File: config.mk
export PLATFORM = asap7
export DESIGN_NAME = x2z_block_sequencer
export DESIGN_NICKNAME = d
export VERILOG_FILES = /design/src/rtl/x2z_block_sequencer.sv
export SDC_FILE = /design/constraint.sdc
export NUM_CORES = 1
export LEC_CHECK = 0
export ABC_AREA = 1
export BUFFER_PORTS_ARGS = -buffer_cell BUFx2_ASAP7_75t_R
export CORE_ASPECT_RATIO = 0.9
export CORE_MARGIN = 1
export CORE_UTILIZATION = 50
export CORNER = TC
export DETAILED_ROUTE_END_ITERATION = 7
export PLACE_DENSITY_LB_ADDON = 0.3
export SLEW_MARGIN = 25
export SYNTH_ARGS = -nofsm -noshare
export SYNTH_HDL_FRONTEND = slang
export SYNTH_SLANG_ARGS = --single-unit
File: constraint.sdc
# times in ps, capacitances in fF
create_clock -name clk -period 670 [get_ports clk]
set_input_delay 33.5 -clock clk [delete_from_list [all_inputs] [get_ports clk]]
set_output_delay 33.5 -clock clk [all_outputs]
set_load 1 [all_outputs]
File: src/rtl/x2z_block_sequencer.sv
// Stages one ROWS x COLS sample block row by row and issues each row to the
// x2zArray as COLS contiguous cycles, then waits for the array's valid pulses.
module x2z_block_sequencer #(
   parameter int DATA_WIDTH    = 8,
   parameter int ROWS          = 8,
   parameter int COLS          = 8,
   parameter int OUT_PER_BLOCK = 64,
   parameter int DRAIN_TIMEOUT = 256,
   localparam int RW = (ROWS > 1) ? $clog2(ROWS) : 1
) (
   input  logic                  clk,
   input  logic                  rst,
   input  logic                  start,
   output logic                  busy,
   output logic                  done,
   output logic                  timeout_err,
   input  logic [DATA_WIDTH-1:0] in_data,
   input  logic                  in_valid,
   output logic                  in_ready,
   output logic [DATA_WIDTH-1:0] arr_x,
   output logic                  arr_sum_diff_sel,
   output logic                  arr_load,
   output logic [RW-1:0]         arr_coef_row,
   input  logic                  arr_valid
);

   localparam int CW = (COLS > 1) ? $clog2(COLS) : 1;
   localparam int TW = (DRAIN_TIMEOUT > 1) ? $clog2(DRAIN_TIMEOUT) : 1;
   localparam int OW = $clog2(OUT_PER_BLOCK + 1);

   localparam logic [CW-1:0] COL_LAST = CW'(COLS - 1);
   localparam logic [RW-1:0] ROW_LAST = RW'(ROWS - 1);
   localparam logic [TW-1:0] T_LAST   = TW'(DRAIN_TIMEOUT - 1);
   localparam logic [OW-1:0] OUT_FULL = OW'(OUT_PER_BLOCK);

   typedef enum logic [2:0] {
      S_IDLE,
      S_FILL,
      S_ISSUE,
      S_DRAIN,
      S_DONE
   } state_t;

   state_t                state_q, state_d;
   logic [RW-1:0]         row_cnt_q, row_cnt_d;
   logic [CW-1:0]         col_cnt_q, col_cnt_d;
   logic [OW-1:0]         out_cnt_q, out_cnt_d;
   logic [TW-1:0]         timer_q, timer_d;
   logic                  timeout_err_q, timeout_err_d;
   logic [DATA_WIDTH-1:0] row_buf_q [COLS];
   logic [DATA_WIDTH-1:0] row_buf_d [COLS];

   always_comb begin
      state_d          = state_q;
      row_cnt_d        = row_cnt_q;
      col_cnt_d        = col_cnt_q;
      out_cnt_d        = out_cnt_q;
      timer_d          = timer_q;
      timeout_err_d    = timeout_err_q;
      row_buf_d        = row_buf_q;
      busy             = (state_q != S_IDLE);
      done             = (state_q == S_DONE);
      in_ready         = (state_q == S_FILL);
      arr_x            = '0;
      arr_sum_diff_sel = 1'b0;
      arr_load         = 1'b0;
      arr_coef_row     = row_cnt_q;

      // Pulses that arrive while rows are still being issued count too.
      if (state_q != S_IDLE && arr_valid && out_cnt_q != OUT_FULL)
         out_cnt_d = out_cnt_q + 1'b1;

      case (state_q)
         S_IDLE: begin
            if (start) begin
               state_d       = S_FILL;
               row_cnt_d     = '0;
               col_cnt_d     = '0;
               out_cnt_d     = '0;
               timeout_err_d = 1'b0;
            end
         end
         S_FILL: begin
            if (in_valid) begin
               row_buf_d[col_cnt_q] = in_data;
               if (col_cnt_q == COL_LAST) begin
                  col_cnt_d = '0;
                  state_d   = S_ISSUE;
               end else begin
                  col_cnt_d = col_cnt_q + 1'b1;
               end
            end
         end
         S_ISSUE: begin
            arr_x            = row_buf_q[col_cnt_q];
            arr_sum_diff_sel = col_cnt_q[0];
            arr_load         = (col_cnt_q <= CW'(1));
            if (col_cnt_q == COL_LAST) begin
               col_cnt_d = '0;
               if (row_cnt_q == ROW_LAST) begin
                  state_d = S_DRAIN;
                  timer_d = '0;
               end else begin
                  row_cnt_d = row_cnt_q + 1'b1;
                  state_d   = S_FILL;
               end
            end else begin
               col_cnt_d = col_cnt_q + 1'b1;
            end
         end
         S_DRAIN: begin
            timer_d = timer_q + 1'b1;
            // A count reached on the last allowed cycle beats the timeout.
            if (out_cnt_d == OUT_FULL) begin
               state_d = S_DONE;
            end else if (timer_q == T_LAST) begin
               state_d       = S_DONE;
               timeout_err_d = 1'b1;
            end
         end
         S_DONE: begin
            state_d = S_IDLE;
         end
         default: begin
            state_d = S_IDLE;
         end
      endcase
   end

   assign timeout_err = timeout_err_q;

   always_ff @(posedge clk) begin
      if (rst) begin
         state_q       <= S_IDLE;
         row_cnt_q     <= '0;
         col_cnt_q     <= '0;
         out_cnt_q     <= '0;
         timer_q       <= '0;
         timeout_err_q <= 1'b0;
      end else begin
         state_q       <= state_d;
         row_cnt_q     <= row_cnt_d;
         col_cnt_q     <= col_cnt_d;
         out_cnt_q     <= out_cnt_d;
         timer_q       <= timer_d;
         timeout_err_q <= timeout_err_d;
      end
   end

   for (genvar gi = 0; gi < COLS; gi++) begin : g_row_buf
      always_ff @(posedge clk) begin
         if (rst) row_buf_q[gi] <= '0;
         else     row_buf_q[gi] <= row_buf_d[gi];
      end
   end

endmodule

==> flow_summary.json, run 1 <==
{
  "outcome": "completed",
  "worstPathRequired_ps": 637,
  "maxSlewViolCount": 0,
  "initial_core_util_pct": 51.5,
  "yosysUniqueCellTypes": 31,
  "period_needed_ps": 507,
  "place_ws_ps": 239,
  "slowest_delay_ps": 107,
  "clockRootBuffer": "BUFx4",
  "worstSkewPairLatency_ps": 65,
  "rsz0062_at_grt": "no",
  "dp.cells": 608,
  "drive_gt1_share_pct": 32.4,
  "synth_area_per_cell_sq_um": 0.129,
  "die_area_sq_um": 186,
  "grtUsageTotal_pct": 8.58,
  "n_antenna_cell": 0,
  "fillerInstances": 675,
  "drt-total-wl_mm": 1.28,
  "grt-ovfl-total": 0,
  "seq_area_sq_um": 26.0,
  "drc": 0,
  "grt_max_degree": 79,
  "synthesis.area_sq_um": 67.9,
  "max_freq_mhz": 1970,
  "instances_no_fill": 629,
  "synth_most_common_cell": "DFFHQNx1",
  "reg2reg_from": "col_cnt_q[0]$_SDFFE_PP0P_",
  "worstSetupStartpointType": "flip-flop",
  "final_nets": 557,
  "crit_path_top_delay_cell": "DFFHQNx1",
  "hold_viol_final": 0,
  "dpl_cell_area_sq_um": 70.1,
  "io_pins": 30,
  "fin_crit_sh_pct": 75.6,
  "multiInputGateArea_sq_um": 37.1,
  "clk_path_buf_depth": 2,
  "setup_tns_ps": 0,
  "syn_inst": 526,
  "grt_pass1_wl_mm": 2.06,
  "tightest_slew_ps": 159,
  "cts_buffers": 9,
  "hold_slack_ps": 5.92,
  "critPathBufInv": 3,
  "setup_violations": 0,
  "worst-path-max-fanout": 18,
  "crit_type": "reg2out",
  "fin_skew_ps": 4.17,
  "slew_headroom_pct": 50.2,
  "yosys_warnings": 1,
  "critical_path.top_delay_family": "buffers and inverters",
  "rr_endpoint": "row_buf_q[14]$_SDFFE_PP0P_",
  "port_buffers": 29,
  "area_delta_synth_final_pct": 6.85,
  "ys_seq_area_share_pct": 38.2,
  "synth_seq_cells": 89,
  "cpMostUsedCell": "INVx2",
  "core_area_sq_um": 132,
  "power_leakage_nw": 66.9,
  "synthTopCellsByCount": "DFFHQNx1 (89), NAND2x1 (88), OA211x2 (71)",
  "die_height_microns": 13.1,
  "final_util_pct": 55.0,
  "detailedPlacementHpwl_microns": 856,
  "post-route-cell-area_sq_um": 72.5,
  "synth_area_leaders": "DFFHQNx1 (38%), OA211x2 (12%), NAND2x1 (11%)",
  "r2r_slack_ps": 279,
  "placementRows": 40,
  "fin_ws_ps": 163,
  "endpoint_kind": "output pin",
  "syn_nets": 539,
  "synth_ff_type": "DFFHQNx1",
  "wl_per_cell_microns": 2.03,
  "cp.depth": 7,
  "async_reset_ff_share_pct": 0,
  "hold_path_startpoint": "arr_valid",
  "antenna_left": 0,
  "vias": 4758,
  "htreeDepth": 3,
  "min_to": "out_cnt_q[3]$_SDFF_PP0_",
  "critPathArrivalTime_ps": 473,
  "power.density_nw_per_um2": 4800,
  "clock-sinks": 89,
  "rr_worst_depth": 5,
  "gp_congestion": 0.531,
  "cts_tree": "done",
  "whs_path_depth": 4,
  "yosysTopAreaCell": "DFFHQNx1",
  "clk_pin_slew_worst_paths_ps": 25,
  "path_cells": "INVx2, NOR2x1, INVx2, OA21x2, NAND2x1, OA211x2, BUFx2",
  "ir_drop_uv": 1240,
  "maxCapViolCount": 0,
  "grt_pass1_vias": 4337,
  "via_per_inst": 7.56,
  "synth_top_area_share_pct": 38.2,
  "fp.dieW_microns": 14.3,
  "drt_iter0_drc": 98,
  "total_power_mw": 0.348,
  "cts_resized": 0,
  "hp-class": "in2reg",
  "firstDrtPassIters": 4
}
==> tightest hold or removal path, cell delays in order <==
cell and delay (ps):
BUFx2 16, AOI21x1 12, AOI21x1 13, NOR2x1 10
==> layout by cell type (no fill, tap or decap), drive strengths merged, types with 7 or more instances in the layout <==
cell,instances
BUF,48
AOI21,21
AND2,7
AND3,18
OA211,71
OAI21,12
OR3,8
OA21,25
NAND2,95
DFFHQN,89
INV,60
AO21,33
NOR2,32
==> registers in the layout, summed over array words and instances (netlist names) <==
name	flops
out_cnt_q	7
row_buf_q	64
arr_coef_row	3
state_q	3
timeout_err	1
timer_q	8
col_cnt_q	3
==> logic make-up after synthesis <==
family / share of synthesized area [%]
AO/OA/AOI/OAI: 29.3
AND/OR/NAND/NOR: 23.7
XOR/XNOR: 1.68
buffers and inverters: 7.03
flip-flops: 38.2
==> repair_timing <==
action / in CTS / in global routing
hold endpoints to repair: 2 / 0
setup buffers: 0 / 0
hold buffers: 3 / 0
==> worst max path at each step <==
stage	startpoint	end	slack, ps
2_1_floorplan	state_q[0]$_SDFFE_PP0P_	timer_q[0]$_SDFFE_PP0P_	362
3_3_place_gp	col_cnt_q[0]$_SDFFE_PP0P_	arr_x[5]	243
3_5_place_dp	col_cnt_q[0]$_SDFFE_PP0P_	arr_x[4]	239
4_1_cts	col_cnt_q[0]$_SDFFE_PP0P_	arr_x[0]	165
5_1_grt	col_cnt_q[0]$_SDFFE_PP0P_	arr_x[0]	140
6_report	col_cnt_q[0]$_SDFFE_PP0P_	arr_x[4]	163
==> layer usage <==
metal	global-route usage, %	wire, microns
M7	0	0
M6	0	0
M5	1.64	19
M4	2.88	128
M3	16.1	569
M2	21.2	562
==> area by class of cell <==
cell class / instances / share of cell area [%]
Clock inverter: 2 / 0.201
Tap cell: 80 / 3.22
Clock buffer: 14 / 1.95
Inverter: 58 / 3.60
Sequential cell: 89 / 35.8
Multi-Input combinational cell: 352 / 51.2
Timing Repair Buffer: 34 / 4.02
==> where the power goes <==
group	switching [mW]	leakage, nW	internal, mW
combinational	0.0495	45.6	0.0360
clock	0.0507	1.81	0.0375
sequential	0.00831	19.5	0.166
(Power assumes the default switching activity.)
==> run 2: changes to the inputs <==
==> constraint.sdc (replaced) <==
# times in ps, capacitances in fF
create_clock -name clk -period 505 [get_ports clk]
set_input_delay 25.25 -clock clk [delete_from_list [all_inputs] [get_ports clk]]
set_output_delay 25.25 -clock clk [all_outputs]
set_load 1 [all_outputs]
==> run 2 against run 1 <==
  * Core utilization increased by 1.4 points
  * Largest power group unchanged
  * Clock power increased by 110%
  * Highest routed layer unchanged
  * Cell count rose by 1.4%
  * Power rose by 52%
==> flow_summary.json, run 2 (synthesis results as in run 1) <==
{
  "outcome": "completed",
  "detailedPlacementHpwl_microns": 884,
  "reg2reg_from": "col_cnt_q[1]$_SDFFE_PP0P_",
  "placementRows": 40,
  "worstSetupStartpointType": "flip-flop",
  "maxSlewViolCount": 0,
  "cts_tree": "done",
  "critical_path.startpoint": "col_cnt_q[0]$_SDFFE_PP0P_",
  "fin_ws_ps": 78.4,
  "worst-path-max-fanout": 18,
  "power.density_nw_per_um2": 7140,
  "clockRootBuffer": "BUFx4",
  "setup_tns_ps": 0,
  "endpoint_kind": "output pin",
  "htreeDepth": 3,
  "top_regs": "row_buf_q: 64 flops, timer_q: 8 flops, out_cnt_q: 7 flops",
  "grt_pass1_wl_mm": 2.05,
  "maxCapViolCount": 0,
  "largest_register_ffs": 64,
  "post-route-cell-area_sq_um": 74.4,
  "antenna_left": 0,
  "drc": 0,
  "grt-ovfl-total": 0,
  "clk_path_buf_depth": 2,
  "worstPathRequired_ps": 480,
  "slew_headroom_pct": 50.7,
  "power_leakage_nw": 69.7,
  "vias": 4745,
  "crit_type": "reg2out",
  "core_area_sq_um": 132,
  "r2r_slack_ps": 139,
  "grt_max_degree": 79,
  "wl_per_cell_microns": 2.00,
  "dpl_cell_area_sq_um": 70.2,
  "die_area_sq_um": 186,
  "top_register": "row_buf_q",
  "hold_viol_final": 0,
  "setup_violations": 0,
  "grtUsageTotal_pct": 8.54,
  "clock-sinks": 89,
  "drt_iter0_drc": 134,
  "hp-class": "in2reg",
  "drive_gt1_share_pct": 33.5,
  "path_cells": "INVx2, NOR2x1, INVx2, OA21x2, OA21x2, AOI221x1, BUFx2",
  "rr_endpoint": "row_buf_q[23]$_SDFFE_PP0P_",
  "grt_pass1_vias": 4240,
  "slowest_delay_ps": 116,
  "cts_buffers": 9,
  "gp_congestion": 0.534,
  "ir_drop_uv": 2430,
  "io_pins": 30,
  "port_buffers": 29,
  "max_freq_mhz": 2340,
  "initial_core_util_pct": 51.5,
  "clk_pin_slew_worst_paths_ps": 28,
  "critPathArrivalTime_ps": 401,
  "fp.dieW_microns": 14.3,
  "rsz0062_at_grt": "no",
  "crit_path_top_delay_cell": "DFFHQNx1",
  "final_cell_mix": "DFFHQNx1 (89), NAND2x1 (88), OA211x2 (71), INVx1 (53), BUFx2 (40)",
  "place_ws_ps": 146,
  "crit_path_end": "arr_x[0]",
  "hold_path_startpoint": "rst",
  "drt-total-wl_mm": 1.28,
  "area_delta_synth_final_pct": 9.61,
  "rr_worst_depth": 4,
  "final_common_cell": "DFFHQNx1",
  "cts_setup_buffers": 0,
  "final_nets": 566,
  "die_height_microns": 13.1,
  "worstSkewPairLatency_ps": 66,
  "period_needed_ps": 427,
  "tightest_slew_ps": 158,
  "firstDrtPassIters": 4,
  "fin_skew_ps": 4.20,
  "n_antenna_cell": 0,
  "fin_crit_sh_pct": 84.5,
  "via_per_inst": 7.44
}
run 2: cell count changes in the layout (fill, tap and decap cells not counted), sizes merged:
cell,previous run,this run
BUF,48,57
run 2: area by class of cell:
class                           instances  area, sq um
Inverter                               58         2.61
Multi-Input combinational cell        352         37.1
Timing Repair Buffer                   43         3.53
Clock inverter                          2        0.175
Tap cell                               80         2.33
Fill cell                             682         57.4
Sequential cell                        89         26.0
Clock buffer                           14         2.64
run 2: per-stage QoR:
step                      cells  util [%]  total power [mW]  hold WS, ps
after global routing        638      56.4             0.543        0.962
final                       638      56.4             0.531         2.82
after detailed placement    609      53.3             0.352         46.9
after CTS                   635      56.0             0.530        0.200
after floorplan             526         -             0.338         20.0
after global placement      609      53.3             0.351         46.8
run 2: worst max-delay path, delay by kind of cell (launching register included):
kind	cells	cell delay, ps
buf+inv	3	91
simple gates	1	55
compound gates	3	72
flops	1	116
run 2: worst min-delay path by stage:
| stage | endpoint | slack (ps) | cells after the start |
|---|---|---|---|
| 6_report | timeout_err$_SDFFE_PP0P_ | 3 | 4 |
| 3_3_place_gp | state_q[1]$_SDFFE_PP0P_ | 47 | 2 |
| 5_1_grt | timeout_err$_SDFFE_PP0P_ | 1 | 4 |
| 3_5_place_dp | state_q[1]$_SDFFE_PP0P_ | 47 | 2 |
| 4_1_cts | row_buf_q[30]$_SDFFE_PP0P_ | 0.2 | 2 |
| 2_1_floorplan | state_q[1]$_SDFFE_PP0P_ | 20 | 1 |
run 2: what timing repair did:
action                    in CTS  in global routing
hold buffers                  10                  1
gates resized for setup        0                  0
hold endpoints to repair      60                  3
run 2: report_power, final:
part | switching [mW] | leakage, nW | internal [mW]
clock network | 0.0750 | 4.04 | 0.110
logic | 0.0651 | 46.1 | 0.0491
registers | 0.0114 | 19.5 | 0.220
total | 0.151 | 69.7 | 0.379
run 2: routing by layer:
metal | GRT usage [%] | vias up | wire length [microns]
M1 | - | 1854 | -
M2 | 21.0 | 2619 | 541
M3 | 16.3 | 248 | 592
M4 | 2.24 | 24 | 114
M5 | 2.05 | 0 | 26
M6 | 0 | 0 | 0
M7 | 0 | - | 0
==> run 3: changes to the inputs <==
==> constraint.sdc (replaced) <==
# times in ps, capacitances in fF
create_clock -name clk -period 430 [get_ports clk]
set_input_delay 21.5 -clock clk [delete_from_list [all_inputs] [get_ports clk]]
set_output_delay 21.5 -clock clk [all_outputs]
set_load 1 [all_outputs]
==> run 3 against run 2 <==
  * First-iteration DRC count shrank 27%
  * Sequential share of layout area grew 0.21 points
  * Power grew 7.7%
  * Cell count grew 0.63%
  * Design area shrank 0.61%
  * Critical path type unchanged
  * Highest routed layer unchanged
  * Register-to-register slack lost 67 ps
  * Wire length grew 2.4%
  * Critical path depth shrank 1
  * Critical endpoint is now arr_x[5]
  * Core utilization shrank 0.34 points
  * Global-route usage grew 0.29 points
  * Clock skew grew 0.051 ps
  * Largest power group unchanged
  * Hold slack gained 5.0 ps
==> flow_summary.json, run 3 (synthesis results as in run 1) <==
{
  "io_pins": 30,
  "rr_endpoint": "timer_q[7]$_SDFFE_PP0P_",
  "rr_worst_depth": 7,
  "largest_register_ffs": 64,
  "via_per_inst": 7.38,
  "path_cells": "NOR2x2, INVx1, OA21x2, NAND2x1, OA211x2, BUFx2",
  "core_area_sq_um": 132,
  "clk_pin_slew_worst_paths_ps": 27,
  "ir_drop_uv": 2020,
  "htreeDepth": 3,
  "die_area_sq_um": 186,
  "power.share.clock_pct": 28.1,
  "critPathArrivalTime_ps": 375,
  "initial_core_util_pct": 51.5,
  "multiInputGateArea_sq_um": 37.1,
  "setup_tns_ps": 0,
  "fin_skew_ps": 4.26,
  "wl_per_cell_microns": 2.03,
  "slowest_delay_ps": 94,
  "critPathBufInv": 2,
  "die_height_microns": 13.1,
  "hold_viol_final": 0,
  "cts_tree": "done",
  "worstPathRequired_ps": 409,
  "swShare_pct": 30.9,
  "vias": 4740,
  "fin_crit_sh_pct": 92.3,
  "pwr-share-comb_pct": 24.6,
  "hold_slack_ps": 7.81,
  "top_regs": "row_buf_q: 64 flops, timer_q: 8 flops, out_cnt_q: 7 flops",
  "whs_path_depth": 5,
  "crit_type": "reg2out",
  "port_buffers": 29,
  "grt_max_degree": 79,
  "period_needed_ps": 397,
  "place_ws_ps": 74.1,
  "seq_area_sq_um": 26.0,
  "antenna_left": 0,
  "drt_iter0_drc": 98,
  "top_register": "row_buf_q",
  "drive_gt1_share_pct": 34.0,
  "final_cell_mix": "DFFHQNx1 (89), NAND2x1 (88), OA211x2 (71), INVx1 (53), BUFx2 (42)",
  "placementRows": 40,
  "firstDrtPassIters": 4,
  "clockRootBuffer": "BUFx4",
  "rsz0062_at_grt": "no",
  "worstSkewPairLatency_ps": 66,
  "p_switching_mw": 0.176,
  "maxSlewViolCount": 0,
  "r2r_slack_ps": 72,
  "clk_path_buf_depth": 2,
  "maxCapViolCount": 0,
  "final_common_cell": "DFFHQNx1",
  "critical_path.top_delay_family": "flip-flops",
  "reg2reg_from": "state_q[0]$_SDFFE_PP0P_",
  "fillerInstances": 680,
  "outcome": "completed",
  "p_int_mw": 0.395,
  "power_leakage_nw": 69.0,
  "final_nets": 571,
  "slew_headroom_pct": 49.2,
  "grt-ovfl-total": 0,
  "clock-sinks": 89,
  "power.density_nw_per_um2": 7730,
  "grtUsageTotal_pct": 8.83,
  "fin_ws_ps": 33.0,
  "worst-path-max-fanout": 12,
  "hp-class": "in2reg",
  "min_to": "out_cnt_q[3]$_SDFF_PP0_",
  "endpoint_kind": "output pin",
  "max_freq_mhz": 2520,
  "drt-total-wl_mm": 1.31,
  "gp_congestion": 0.565,
  "worstSetupStartpointType": "flip-flop",
  "fp.dieW_microns": 14.3,
  "drc": 0,
  "crit_path_top_delay_cell": "DFFHQNx1",
  "tightest_slew_ps": 162,
  "pwr-share-seq_pct": 47.3,
  "setup_violations": 0,
  "area_delta_synth_final_pct": 8.94,
  "cts_buffers": 9,
  "hold_path_startpoint": "arr_valid",
  "detailedPlacementHpwl_microns": 860,
  "n_antenna_cell": 0,
  "grt_pass1_vias": 4283,
  "grt_pass1_wl_mm": 2.10
}
-- run 3: layout make-up --
type | instances | area share [%]
clock buffers | 12 | 2.21
clock inverters | 3 | 0.335
inverters | 58 | 3.53
multi-input cells | 352 | 50.2
flip-flops and latches | 89 | 35.1
well taps | 80 | 3.16
repair buffers | 48 | 5.42
-- run 3: per-layer routing --
metal	track usage, %	vias up	wire (microns)
M7	0	-	0
M6	0	0	0
M5	1.82	0	20
M4	2.97	23	124
M3	16.7	257	609
M2	21.6	2596	550
M1	-	1864	-
-- run 3: how the worst max path moves through the flow --
stage                         startpoint                       to  slack [ps]  depth (start not counted)
6_report       col_cnt_q[0]$_SDFFE_PP0P_                 arr_x[5]          33                          6
5_1_grt        col_cnt_q[0]$_SDFFE_PP0P_                 arr_x[4]          20                          6
3_3_place_gp     state_q[0]$_SDFFE_PP0P_  timer_q[7]$_SDFFE_PP0P_          82                          7
4_1_cts        col_cnt_q[0]$_SDFFE_PP0P_                 arr_x[5]          33                          6
2_1_floorplan    state_q[0]$_SDFFE_PP0P_  timer_q[0]$_SDFFE_PP0P_         122                          9
3_5_place_dp     state_q[0]$_SDFFE_PP0P_  timer_q[7]$_SDFFE_PP0P_          74                          7
-- run 3: per-stage QoR --
stage | power (mW) | utilization [%] | std cells | cell area [sq um]
6_report | 0.571 | 56.1 | 642 | 73.9
5_1_grt | 0.588 | 56.1 | 642 | 73.9
4_1_cts | 0.571 | 55.6 | 640 | 73.3
3_5_place_dp | 0.417 | 53.6 | 613 | 70.6
3_3_place_gp | 0.417 | 53.6 | 613 | 70.6
2_1_floorplan | 0.397 | - | 526 | 67.9
-- run 3: worst register-to-register path, stage by stage (launching register included) --
cell	delay (ps)
DFFHQNx1	84
NAND2x1	29
NOR2x1	49
AND3x1	43
INVx1	16
AOI21x1	62
AO21x1	37
OA211x2	27
-- run 3: power by group through the flow --
| stage | Clock (mW) | Sequential, mW | Combinational [mW] |
|---|---|---|---|
| global route | 0.169 | 0.271 | 0.148 |
| finish | 0.160 | 0.270 | 0.141 |
| global placement | 0 | 0.281 | 0.136 |
| floorplan | 0 | 0.277 | 0.120 |
| detailed placement | 0 | 0.281 | 0.136 |
| CTS | 0.162 | 0.270 | 0.139 |
-- run 3: what timing repair did --
| action | 4_1_cts | 5_1_grt |
|---|---|---|
| gates resized for setup | 0 | 0 |
| hold endpoints to repair | 69 | 0 |
| setup buffers | 0 | 0 |
| hold buffers | 12 | 0 |
